## src/rtl/md_cell_pkg.sv

```systemverilog
// Shared types and constants for the cell position read master.
// Contents:
//   state_e         FSM state encoding, also exported on the debug port
//   RD_FIFO_DEPTH   return-data FIFO depth and the read credit limit
//   MEM_RD_LATENCY  cycles from the rden cycle to valid mem_q
//   CNT_ADDR        address that holds the particle count
package md_cell_pkg;

  typedef enum logic [2:0] {
    S_IDLE     = 3'd0,
    S_CNT_REQ  = 3'd1,
    S_CNT_WAIT = 3'd2,
    S_STREAM   = 3'd3,
    S_DRAIN    = 3'd4,
    S_DONE     = 3'd5
  } state_e;

  localparam int RD_FIFO_DEPTH  = 4;
  localparam int MEM_RD_LATENCY = 2;
  localparam int CNT_ADDR       = 0;

endpackage

```

## src/rtl/cell_pos_reader_if.sv

```systemverilog
// Bus bundle for cell_pos_reader: memory read port plus downstream stream.
// Modports:
//   master  the reader side (drives address/rden and the output stream)
//   slave   the memory + consumer side (drives mem_q and out_ready)
// Stream handshake: a word transfers on a rising edge where out_valid and
// out_ready are both high; once out_valid rises, out_data/out_index/out_last
// hold steady until that transfer happens.
interface cell_pos_reader_if #(
  parameter int DATA_WIDTH = 96,
  parameter int ADDR_WIDTH = 8
);
  logic [ADDR_WIDTH-1:0] mem_address;
  logic                  mem_rden;
  logic                  mem_wren;
  logic [DATA_WIDTH-1:0] mem_data;
  logic [DATA_WIDTH-1:0] mem_q;

  logic [DATA_WIDTH-1:0] out_data;
  logic                  out_valid;
  logic                  out_ready;
  logic                  out_last;
  logic [ADDR_WIDTH-1:0] out_index;

  modport master (
    output mem_address, mem_rden, mem_wren, mem_data,
    input  mem_q,
    output out_data, out_valid, out_last, out_index,
    input  out_ready
  );

  modport slave (
    input  mem_address, mem_rden, mem_wren, mem_data,
    output mem_q,
    input  out_data, out_valid, out_last, out_index,
    output out_ready
  );
endinterface

```

## src/rtl/cell_rd_fifo.sv

```systemverilog
// Small synchronous FIFO holding returned memory words with their address.
// Ports:
//   clk, rst            clock, asynchronous active-high reset
//   push, push_data     write one entry (caller guarantees not full)
//   pop                 remove head entry (caller guarantees not empty)
//   head_data           current head entry
//   empty, count        occupancy status
module cell_rd_fifo
  import md_cell_pkg::*;
#(
  parameter int WIDTH = 104
) (
  input  logic                           clk,
  input  logic                           rst,
  input  logic                           push,
  input  logic [WIDTH-1:0]               push_data,
  input  logic                           pop,
  output logic [WIDTH-1:0]               head_data,
  output logic                           empty,
  output logic [$clog2(RD_FIFO_DEPTH):0] count
);
  localparam int PW = $clog2(RD_FIFO_DEPTH);

  logic [WIDTH-1:0] slot_q [RD_FIFO_DEPTH];
  logic [WIDTH-1:0] slot_d [RD_FIFO_DEPTH];
  logic [PW-1:0]    wr_q, wr_d, rd_q, rd_d;
  logic [PW:0]      cnt_q, cnt_d;

  always_comb begin
    slot_d = slot_q;
    wr_d   = wr_q;
    rd_d   = rd_q;
    cnt_d  = cnt_q;
    if (push) begin
      slot_d[wr_q] = push_data;
      wr_d         = wr_q + 1'b1;
    end
    if (pop) rd_d = rd_q + 1'b1;
    case ({push, pop})
      2'b10:   cnt_d = cnt_q + 1'b1;
      2'b01:   cnt_d = cnt_q - 1'b1;
      default: cnt_d = cnt_q;
    endcase
  end

  always_ff @(posedge clk or posedge rst) begin
    if (rst) begin
      for (int i = 0; i < RD_FIFO_DEPTH; i++) slot_q[i] <= '0;
      wr_q  <= '0;
      rd_q  <= '0;
      cnt_q <= '0;
    end else begin
      slot_q <= slot_d;
      wr_q   <= wr_d;
      rd_q   <= rd_d;
      cnt_q  <= cnt_d;
    end
  end

  assign head_data = slot_q[rd_q];
  assign empty     = (cnt_q == '0);
  assign count     = cnt_q;
endmodule

```

## src/rtl/cell_pos_reader.sv

```systemverilog
// Read-side master for one cell position memory. On start it reads the
// particle count from address 0, then reads addresses 1..count and streams
// the words downstream with their address and a last flag.
// Ports:
//   clk, rst        clock, asynchronous active-high reset
//   start           request to stream the cell (accepted only when idle)
//   busy, done      activity flag and one-cycle completion pulse
//   particle_count  count latched from address 0
//   count_err       sticky out-of-range count flag
//   dbg_state       current FSM state
//   bus             memory read port and output stream (master modport)
// Build option: CELL_RD_BOUNDS_CHECK_EN clamps an oversized count to
// PARTICLE_NUM-1 and raises count_err; without it the count is used as read.
module cell_pos_reader
  import md_cell_pkg::*;
#(
  parameter int DATA_WIDTH   = 96,
  parameter int PARTICLE_NUM = 220,
  parameter int ADDR_WIDTH   = 8
) (
  input  logic                  clk,
  input  logic                  rst,
  input  logic                  start,
  output logic                  busy,
  output logic                  done,
  output logic [ADDR_WIDTH-1:0] particle_count,
  output logic                  count_err,
  output state_e                dbg_state,
  cell_pos_reader_if.master     bus
);
  localparam int EW = DATA_WIDTH + ADDR_WIDTH;
  localparam logic [ADDR_WIDTH-1:0] CNT_A = ADDR_WIDTH'(CNT_ADDR);

  if (PARTICLE_NUM > (1 << ADDR_WIDTH)) begin : g_cfg_check
    $error("PARTICLE_NUM does not fit in ADDR_WIDTH");
  end

  state_e                state_q, state_d;
  logic                  rden_q, rden_d;
  logic [ADDR_WIDTH-1:0] addr_q, addr_d;
  logic [ADDR_WIDTH-1:0] next_q, next_d;
  logic [ADDR_WIDTH-1:0] pcount_q, pcount_d;
  logic                  busy_q, busy_d;
  logic                  done_q, done_d;
  logic                  err_q, err_d;
  // Two-stage shadow of rden/address: stage 2 lines up with valid mem_q.
  logic                  rd1_q, rd1_d, rd2_q, rd2_d;
  logic [ADDR_WIDTH-1:0] a1_q, a1_d, a2_q, a2_d;

  logic                           push, pop, fifo_empty;
  logic [EW-1:0]                  head;
  logic [$clog2(RD_FIFO_DEPTH):0] fifo_count;
  logic [ADDR_WIDTH-1:0]          head_addr, cnt_raw;
  logic [3:0]                     occ;
  logic                           credit_ok;

  assign head_addr = head[EW-1:DATA_WIDTH];
  assign pop       = !fifo_empty && bus.out_ready;
  assign push      = rd2_q && (a2_q != CNT_A);
  assign cnt_raw   = bus.mem_q[ADDR_WIDTH-1:0];

  // Entries the FIFO will have to absorb if another read is issued now:
  // current contents minus this cycle's pop, plus every read on the bus or
  // in the latency pipe. Keeping this below the depth makes overflow
  // impossible whatever out_ready does.
  assign occ       = 4'(fifo_count) + 4'(rden_q) + 4'(rd1_q) + 4'(rd2_q) - 4'(pop);
  assign credit_ok = occ < 4'(RD_FIFO_DEPTH);

  always_comb begin
    state_d  = state_q;
    rden_d   = 1'b0;
    addr_d   = addr_q;
    next_d   = next_q;
    pcount_d = pcount_q;
    busy_d   = busy_q;
    done_d   = 1'b0;
    err_d    = err_q;
    rd1_d    = rden_q;
    a1_d     = addr_q;
    rd2_d    = rd1_q;
    a2_d     = a1_q;
    case (state_q)
      S_IDLE: begin
        if (start) begin
          state_d = S_CNT_REQ;
          busy_d  = 1'b1;
          err_d   = 1'b0;
          rden_d  = 1'b1;
          addr_d  = CNT_A;
        end
      end
      S_CNT_REQ: state_d = S_CNT_WAIT;
      S_CNT_WAIT: begin
        // The count read reaches stage 2 exactly when its data is valid.
        if (rd2_q) begin
          pcount_d = cnt_raw;
`ifdef CELL_RD_BOUNDS_CHECK_EN
          if (cnt_raw > ADDR_WIDTH'(PARTICLE_NUM - 1)) begin
            pcount_d = ADDR_WIDTH'(PARTICLE_NUM - 1);
            err_d    = 1'b1;
          end
`endif
          if (pcount_d == '0) begin
            state_d = S_DONE;
            busy_d  = 1'b0;
            done_d  = 1'b1;
          end else begin
            rden_d  = 1'b1;
            addr_d  = ADDR_WIDTH'(1);
            next_d  = ADDR_WIDTH'(2);
            state_d = (pcount_d == ADDR_WIDTH'(1)) ? S_DRAIN : S_STREAM;
          end
        end
      end
      S_STREAM: begin
        if (credit_ok) begin
          rden_d = 1'b1;
          addr_d = next_q;
          next_d = next_q + 1'b1;
          if (next_q == pcount_q) state_d = S_DRAIN;
        end
      end
      S_DRAIN: begin
        // Returns are in address order, so popping the last word means
        // nothing is left in flight or queued.
        if (pop && (head_addr == pcount_q)) begin
          state_d = S_DONE;
          busy_d  = 1'b0;
          done_d  = 1'b1;
        end
      end
      S_DONE:  state_d = S_IDLE;
      default: state_d = S_IDLE;
    endcase
  end

  always_ff @(posedge clk or posedge rst) begin
    if (rst) begin
      state_q  <= S_IDLE;
      rden_q   <= 1'b0;
      addr_q   <= '0;
      next_q   <= '0;
      pcount_q <= '0;
      busy_q   <= 1'b0;
      done_q   <= 1'b0;
      err_q    <= 1'b0;
      rd1_q    <= 1'b0;
      rd2_q    <= 1'b0;
      a1_q     <= '0;
      a2_q     <= '0;
    end else begin
      state_q  <= state_d;
      rden_q   <= rden_d;
      addr_q   <= addr_d;
      next_q   <= next_d;
      pcount_q <= pcount_d;
      busy_q   <= busy_d;
      done_q   <= done_d;
      err_q    <= err_d;
      rd1_q    <= rd1_d;
      rd2_q    <= rd2_d;
      a1_q     <= a1_d;
      a2_q     <= a2_d;
    end
  end

  cell_rd_fifo #(.WIDTH(EW)) u_fifo (
    .clk       (clk),
    .rst       (rst),
    .push      (push),
    .push_data ({a2_q, bus.mem_q}),
    .pop       (pop),
    .head_data (head),
    .empty     (fifo_empty),
    .count     (fifo_count)
  );

  assign bus.mem_address = addr_q;
  assign bus.mem_rden    = rden_q;
  assign bus.mem_wren    = 1'b0;
  assign bus.mem_data    = '0;
  assign bus.out_valid   = !fifo_empty;
  assign bus.out_data    = head[DATA_WIDTH-1:0];
  assign bus.out_index   = head_addr;
  assign bus.out_last    = !fifo_empty && (head_addr == pcount_q);

  assign busy           = busy_q;
  assign done           = done_q;
  assign particle_count = pcount_q;
  assign count_err      = err_q;
  assign dbg_state      = state_q;
endmodule

```

## src/flat_wrapper.sv

```systemverilog
// flat-port wrapper written by rule: the top's interface ports become plain ports
module cell_pos_reader_flat import md_cell_pkg::*;
#(
  parameter int DATA_WIDTH   = 96,
  parameter int PARTICLE_NUM = 220,
  parameter int ADDR_WIDTH   = 8
)
  (clk, rst, start, busy, done, particle_count, count_err, dbg_state, bus_mem_address, bus_mem_rden, bus_mem_wren, bus_mem_data, bus_mem_q, bus_out_data, bus_out_valid, bus_out_last, bus_out_index, bus_out_ready);
  cell_pos_reader_if #(.DATA_WIDTH(DATA_WIDTH), .ADDR_WIDTH(ADDR_WIDTH)) bus_i ();
  input  logic clk;
  input  logic rst;
  input  logic start;
  output logic busy;
  output logic done;
  output logic [ADDR_WIDTH-1:0] particle_count;
  output logic count_err;
  output state_e dbg_state;
  output wire logic [$bits(bus_i.mem_address)-1:0] bus_mem_address;
  output wire logic [$bits(bus_i.mem_rden)-1:0] bus_mem_rden;
  output wire logic [$bits(bus_i.mem_wren)-1:0] bus_mem_wren;
  output wire logic [$bits(bus_i.mem_data)-1:0] bus_mem_data;
  input wire logic [$bits(bus_i.mem_q)-1:0] bus_mem_q;
  output wire logic [$bits(bus_i.out_data)-1:0] bus_out_data;
  output wire logic [$bits(bus_i.out_valid)-1:0] bus_out_valid;
  output wire logic [$bits(bus_i.out_last)-1:0] bus_out_last;
  output wire logic [$bits(bus_i.out_index)-1:0] bus_out_index;
  input wire logic [$bits(bus_i.out_ready)-1:0] bus_out_ready;
  assign bus_mem_address = bus_i.mem_address;
  assign bus_mem_rden = bus_i.mem_rden;
  assign bus_mem_wren = bus_i.mem_wren;
  assign bus_mem_data = bus_i.mem_data;
  assign bus_i.mem_q = bus_mem_q;
  assign bus_out_data = bus_i.out_data;
  assign bus_out_valid = bus_i.out_valid;
  assign bus_out_last = bus_i.out_last;
  assign bus_out_index = bus_i.out_index;
  assign bus_i.out_ready = bus_out_ready;
  cell_pos_reader #(.DATA_WIDTH(DATA_WIDTH), .PARTICLE_NUM(PARTICLE_NUM), .ADDR_WIDTH(ADDR_WIDTH)) u_core (.clk(clk), .rst(rst), .start(start), .busy(busy), .done(done), .particle_count(particle_count), .count_err(count_err), .dbg_state(dbg_state), .bus(bus_i));
endmodule
```

## config.mk

```make
export PLATFORM = ihp-sg13g2
export DESIGN_NAME = cell_pos_reader_flat
export DESIGN_NICKNAME = d
export VERILOG_FILES = /design/src/rtl/md_cell_pkg.sv /design/src/rtl/cell_pos_reader_if.sv /design/src/rtl/cell_rd_fifo.sv /design/src/rtl/cell_pos_reader.sv /design/src/flat_wrapper.sv
export SDC_FILE = /design/constraint.sdc
export NUM_CORES = 1
export LEC_CHECK = 0
export BUFFER_PORTS_ARGS = -buffer_cell sg13g2_buf_2
export CAP_MARGIN = 20
export CORE_MARGIN = 20
export CORE_UTILIZATION = 57
export CTS_CLUSTER_DIAMETER = 100
export DETAILED_ROUTE_END_ITERATION = 8
export PLACE_DENSITY = 0.92
export SYNTH_ARGS = -nofsm -noshare
export SYNTH_HDL_FRONTEND = slang
export SYNTH_SLANG_ARGS = --single-unit
```

## constraint.sdc

```tcl
create_clock -name clk -period 11.2 [get_ports clk]
set_input_delay 1.68 -clock clk [delete_from_list [all_inputs] [get_ports clk]]
set_output_delay 1.68 -clock clk [all_outputs]
set_load 0.1 [all_outputs]
```

==> out/qor.txt, run 1 <==
Status - finished with violations
Failing checks - max-fanout violations
Filler Cell Count - 2,670
Sequential-to-total area share from yosys stat - 59.0%
Startpoint types - flop
Drt pass-1 iters - 5
Register bit total from synthesis - 471
Power per cell area - 196 nW/um2
Slew headroom - 82.3%
Endpoint class of the critical path - primary output
Syn Std Cell Area - 39,100 um2
Initial Util - 58.1%
Final hold vios - 0
Fraction of the cycle the final worst path needs - 44.1%
# diodes - 0
Gates resized, CTS repair - 0
Clock power frac - 17.9%
Fraction of power spent switching nets - 34.4%
Period minus WS final - 4.93 ns
Setup_tns - 0 ns
Drt drc - 0
Layout cell share with drive strength beyond 1 - 18.0%
Tightest Pin Transition - 0.445 ns
Total power - 0.00868 W
Area Growth Syn to Fin - 13.4%
Initial antenna violation count - 0
Area of the multi-input gates - 13,400 um2
First-pass GRT wire length - 108,000 um
GRT overflow - 0
Chip Height - 302 um
Main flop type after synthesis - dfrbpq_1
Syn Area/Cell - 28.1 um2
Post-CTS setup buffers - 0
Die X - 302 um
CTS clk-pin slew, worst paths - 0.02 ns
Post-DP HPWL - 53,800 um
P_int - 0.00570 W
Routed wire length - 72,700 um
Core Footprint - 67,200 um2
Pins over their fanout limit - 1
Part of the power in registers - 42.5%
Final max-slew violation count - 0
Leading area contributor after synthesis - dfrbpq_1
Max Fclk - 203 MHz
Io pins - 326
Top cells by area, synth - dfrbpq_1 59%, mux2_1 20%, mux4_1 10%
Min Hold Slack - 0.191 ns
Crit path DAT - 3.25 ns
Clock skew - 0.00651 ns
Register Area - 23,100 um2
Largest net degree at the start of global routing - 17
Net load switching power - 0.00298 W
Leak - 1850 nW
Post-synth top area share - 59.0%
Post-route ant nets - 0
Via count - 12,500
Post-CTS Hold Buffers - 0
# port buffers - 227
Clock buffer count from CTS - 76
Mapped Cells - 1,393
# clock sinks - 471
Layout Nets - 1,866
Vias per inst - 7.06
FP Rows - 68
Vias in the first global route - 13,700
Total GRT Usage - 10.2%
Critical Path RT - 9.52 ns
CP Max Fanout - 8
DR WL/cell - 41.1 um
H-Tree Depth - 4
Worst-Skew Late Latency - 0.40 ns
Worst Hold Class - flop to flop
Crit Path Class - flop to primary output
Routability cong. - 0.552
Root Buffer - buf_8
Final setup viols - 0
RSZ-0062 raised after global routing - no
CTS tree - done
Clk buf depth - 3
Die area - 91,100 um2
Iter 0 DRT Violations - 673
Tap Cells - 0
Max_cap viols - 0
Yosys cell types - 37
Maximum vdd drop - 0.00260 V
Yosys Warn Count - 1
Comb power frac - 39.6%
[critical path, stage by stage (launching register included)]
cell and delay [ns]:
dfrbpq_1 0.27, buf_1 0.33, buf_1 0.34, buf_1 0.32
buf_1 0.39, buf_1 0.33, buf_1 0.33, mux4_1 0.32
buf_2 0.21
[cells in the mapped netlist (3+ instances only)]
master	instances
dfrbpq_1	471
buf_4	10
mux4_1	104
buf_1	122
buf_8	44
buf_16	3
o21ai_1	17
inv_1	7
nand3_1	8
or2_1	4
nor3_1	14
nor4_1	6
a21o_1	4
nor2_1	13
nand2_1	21
a21oi_1	6
mux2_1	431
a22oi_1	7
and2_1	10
xor2_1	9
a221oi_1	3
buf_2	34
nand2b_1	9
xnor2_1	12
nand4_1	3
nor2b_1	4
[registers in the layout, indices dropped and copies added (netlist names), 2 cells and up]
| register | cells |
|---|---|
| u_core.u_fifo.slot_q | 416 |
| u_core.a1_q | 8 |
| u_core.a2_q | 8 |
| u_core.bus.mem_address | 8 |
| u_core.next_q | 8 |
| u_core.particle_count | 8 |
| u_core.dbg_state | 3 |
| u_core.u_fifo.count | 3 |
| u_core.u_fifo.rd_q | 2 |
| u_core.u_fifo.wr_q | 2 |
[final timing paths]
| kind | start | slack [ns] | to | cells past startpoint |
|---|---|---|---|---|
| max | u_core.u_fifo.rd_q[0] | 6.27 | bus_out_data[71] | 8 |
| min | u_core.a1_q[0] | 0.19 | u_core.a2_q[0] | 0 |
| max reg2reg | u_core.a2_q[4] | 8.36 | u_core.u_fifo.slot_q[260] | 10 |
| min reg2reg | u_core.a1_q[0] | 0.19 | u_core.a2_q[0] | 0 |
| max in group asynchronous | rst | 7.71 | u_core.u_fifo.slot_q[100] | 10 |
| min in group asynchronous | rst | 1.74 | u_core.u_fifo.slot_q[54] | 3 |
[metal layers]
layer	GRT usage [%]	vias to the layer above	routed length, um
Metal3	15.7	166	31400
Metal5	0	-	0
Metal2	26.0	6227	40500
Metal4	0	0	869
Metal1	-	6107	-
[metrics by stage]
stage               instances  instance area (um2)  utilization [%]  setup slack (ns)
floorplan                1490                39800                -              1.40
global placement         1688                40700             60.5              6.80
detailed placement       1688                40700             60.5              6.70
CTS                      1770                44300             65.9              6.22
global route             1770                44300             65.9              6.08
finish                   1770                44300             65.9              6.27
[placed cells by master, fill, tap and decap left out]
cell        n
mux2_1    431
xor2_1      9
nor3_1     14
nand4_1     3
nor2b_2     2
buf_1     184
nand2b_1    9
nand3b_1    2
and2_1     10
mux4_1    104
a21o_1      4
a22oi_1     7
or2_1       4
tielo      98
a21oi_2     2
nand2_2     2
nor4_2      1
a21oi_1     6
dfrbpq_1  471
inv_2       2
buf_16     80
nand2_1    21
and4_1      1
buf_8       1
nor4_1      6
nor2_2      1
nor2_1     13
inv_4       1
and3_1      2
a221oi_1    3
xnor2_1    12
nand3_1     8
o21ai_1    17
buf_2     227
nor2b_1     4
inv_1       8
[area by class of cell]
type | instances | area share, %
Sequential cell | 471 | 52.0
Multi-Input combinational cell | 698 | 30.3
Clock inverter | 1 | 0.0123
Tie cell | 98 | 1.60
Clock buffer | 81 | 8.24
Inverter | 10 | 0.143
Timing Repair Buffer | 411 | 7.66
[power groups by stage]
stage | sequential [W] | clock [W] | combinational, W
floorplan | 0.00373 | 0 | 0.00288
global placement | 0.00367 | 0 | 0.00337
detailed placement | 0.00370 | 0 | 0.00342
CTS | 0.00369 | 0.00155 | 0.00345
global route | 0.00375 | 0.00161 | 0.00357
finish | 0.00369 | 0.00155 | 0.00344
[cell families (layout without fill, tap and decap cells)]
group,count (synthesis),after routing,synth area share [%]
flops,471,471,59.0
buf+inv,223,503,6.59
simple gates,103,103,2.39
mux,535,535,30.1
compound gates,39,39,1.04
other cells,1,98,0.0186
xor+xnor,21,21,0.780
No activity file was read; power rests on OpenSTA's default activity.
==> inputs of run 2 (changes only) <==
--- a/config.mk
+++ b/config.mk
@@ -8,10 +8,10 @@
 export BUFFER_PORTS_ARGS = -buffer_cell sg13g2_buf_2
 export CAP_MARGIN = 20
 export CORE_MARGIN = 20
-export CORE_UTILIZATION = 57
+export CORE_UTILIZATION = 52
 export CTS_CLUSTER_DIAMETER = 100
 export DETAILED_ROUTE_END_ITERATION = 8
-export PLACE_DENSITY = 0.92
+export PLACE_DENSITY = 0.89
 export SYNTH_ARGS = -nofsm -noshare
 export SYNTH_HDL_FRONTEND = slang
 export SYNTH_SLANG_ARGS = --single-unit
==> constraint.sdc (replaced) <==
create_clock -name clk -period 4.3 [get_ports clk]
set_input_delay 0.645 -clock clk [delete_from_list [all_inputs] [get_ports clk]]
set_output_delay 0.645 -clock clk [all_outputs]
set_load 0.1 [all_outputs]
==> run 2 against run 1 <==
Sequential power increased to 2.6 times the previous value. Design area barely moved. Register-to-register slack worse by 6.4 ns. The run still ends with max-fanout violations unresolved. Wire length grew 0.24%. Clock power grew to 2.6 times the previous value. Critical endpoint is now bus_out_data[38]. First-iteration DRC count decreased by 15%. Hold slack hardly changed. Setup slack got worse by 5.1 ns. Core utilization fell by 5.5 points.
==> out/qor.txt, run 2 (synthesized netlist as in run 1, its figures left out) <==
Post-CTS Hold Buffers - 0 (unchanged)
Tap Cells - 0 (unchanged)
First-pass GRT wire length - 109,000 um (+1.1%)
Io pins - 326 (unchanged)
Drt drc - 0 (unchanged)
Clock buffer count from CTS - 76 (unchanged)
Die area - 98,700 um2 (+8.3%)
Core Footprint - 73,400 um2 (+9.2%)
Leading cell types in the layout, fill and taps excluded - 471 x dfrbpq_1, 431 x mux2_1, 232 x buf_2, 183 x buf_1, 104 x mux4_1
Post-CTS setup buffers - 0 (unchanged)
Most common cell on crit path - buf_2
Worst-Skew Late Latency - 0.41 ns (about the same)
Largest net degree at the start of global routing - 17 (unchanged)
Setup_tns - 0 ns (unchanged)
# port buffers - 227 (unchanged)
Pins over their fanout limit - 1 (unchanged)
Gates resized, CTS repair - 0 (unchanged)
Routability cong. - 0.553 (about the same)
Post-DP HPWL - 54,200 um (+0.75%)
Min Hold Slack - 0.191 ns (+0.00000600 ns)
Final hold vios - 0 (unchanged)
CP bufs+invs - 5 (-2)
Power per cell area - 509 nW/um2 (+160%)
Routed wire length - 72,900 um (+0.24%)
Initial Util - 53.2% (-4.9 points)
Layout Nets - 1,870 (+0.21%)
H-Tree Depth - 4 (unchanged)
Total GRT Usage - 9.49% (-0.69 points)
DR WL/cell - 41.1 um (about the same)
CTS tree - done
Worst path cell trace - buf_2 -> buf_2 -> buf_1 -> buf_1 -> mux4_1 -> buf_2
Final setup viols - 0 (unchanged)
FP Rows - 71 (+4.4%)
Period minus WS final - 3.17 ns
Hold Startpoint - u_core.a1_q[7]
Leak - 2230 nW (+20%)
# diodes - 0 (unchanged)
Drt pass-1 iters - 5 (unchanged)
# clock sinks - 471 (unchanged)
Delay-heaviest family, CP - buffers and inverters
Wl on Metal2 - 40,700 um (+0.45%)
Post-route ant nets - 0 (unchanged)
R2r setup slk - 1.94 ns (-6.42 ns)
Worst r2r src - u_core.rd2_q
Status - finished with violations
Tightest Pin Transition - 0.531 ns (+0.0857 ns)
Clock skew - 0.00951 ns (+0.00301 ns)
Failing checks - max-fanout violations
Worst Hold Path EP - u_core.a2_q[7]
Slowest library cell on the worst path - buf_1
Crit Path Class - flop to primary output
Via count - 12,300 (-1.4%)
Max FFs per register - 416 (unchanged)
Crit path DAT - 2.52 ns (-0.73 ns)
CP Max Fanout - 8 (unchanged)
Die X - 314 um (+4.1%)
Chip Height - 314 um (+4.1%)
Critical Path RT - 3.65 ns (-5.87 ns)
Iter 0 DRT Violations - 573 (-15%)
Hold-critical path depth - 0 (unchanged)
Largest reg by FF count - u_core.u_fifo.slot_q
Crit path depth - 6 (-2)
Max Fclk - 316 MHz
Fraction of the cycle the final worst path needs - 73.7%
Area Growth Syn to Fin - 13.5% (about the same)
Clk buf depth - 3 (unchanged)
Root Buffer - buf_8
Max_cap viols - 0 (unchanged)
Leading cell type in the layout, fill and taps excluded - dfrbpq_1
Layout cell share with drive strength beyond 1 - 18.3% (+0.30 points)
Worst R2R Path Depth - 9 (-1)
Final max-slew violation count - 0 (unchanged)
GRT overflow - 0 (unchanged)
Slew headroom - 78.8% (-3.4 points)
Initial antenna violation count - 0 (unchanged)
Startpoint types - flop
Metal4 WL - 992 um (+14%)
RSZ-0062 raised after global routing - no
Worst Hold Class - flop to flop
Maximum vdd drop - 0.00584 V (+120%)
Vias in the first global route - 13,700 (+0.16%)
CTS clk-pin slew, worst paths - 0.02 ns (about the same)
Vias per inst - 6.95 (-1.6%)
RR Endpoint - u_core.u_fifo.slot_q[341]
Largest stage delay on the critical path - 0.42 ns (+0.03 ns)
Metal3 wire len - 31,200 um (-0.43%)
Endpoint class of the critical path - primary output
==> run 2: stage by stage <==
step / util, % / setup slack [ns] / std cells / area (um2) / total power (W)
after floorplan: - / 1.42 / 1490 / 39800 / 0.0170
after global placement: 55.5 / 1.66 / 1692 / 40700 / 0.0184
after detailed placement: 55.5 / 1.59 / 1692 / 40700 / 0.0186
after CTS: 60.4 / 1.09 / 1774 / 44400 / 0.0227
after global routing: 60.4 / 0.970 / 1774 / 44400 / 0.0233
final: 60.4 / 1.13 / 1774 / 44400 / 0.0226
==> run 2: area by class of cell <==
type	count	area, um2
Inverter	10	68.9
Fill cell	3168	29100
Tie cell	98	711
Sequential cell	471	23100
Timing Repair Buffer	415	3430
Multi-Input combinational cell	698	13400
Clock buffer	81	3650
Clock inverter	1	5.44
==> run 2: per-layer routing <==
metal	share of wire, %	GRT usage, %	up-vias
Metal5	0	0	-
Metal4	1.4	0.0519	0
Metal3	43	14.7	181
Metal2	56	24.2	6041
Metal1	-	-	6104
==> run 2: how the worst max path moves through the flow <==
stage,slack [ns],to,from
global route,0.97,bus_out_data[38],u_core.u_fifo.rd_q[0]
CTS,1.09,bus_out_data[38],u_core.u_fifo.rd_q[0]
finish,1.13,bus_out_data[38],u_core.u_fifo.rd_q[0]
floorplan,1.42,u_core.a1_q[0],rst
global placement,1.66,bus_out_data[19],u_core.u_fifo.rd_q[0]
detailed placement,1.59,bus_out_data[18],u_core.u_fifo.rd_q[0]
==> run 2: where the power goes <==
group          switching, W  internal, W
registers          0.000851      0.00878
clock network       0.00131      0.00272
logic               0.00559      0.00336
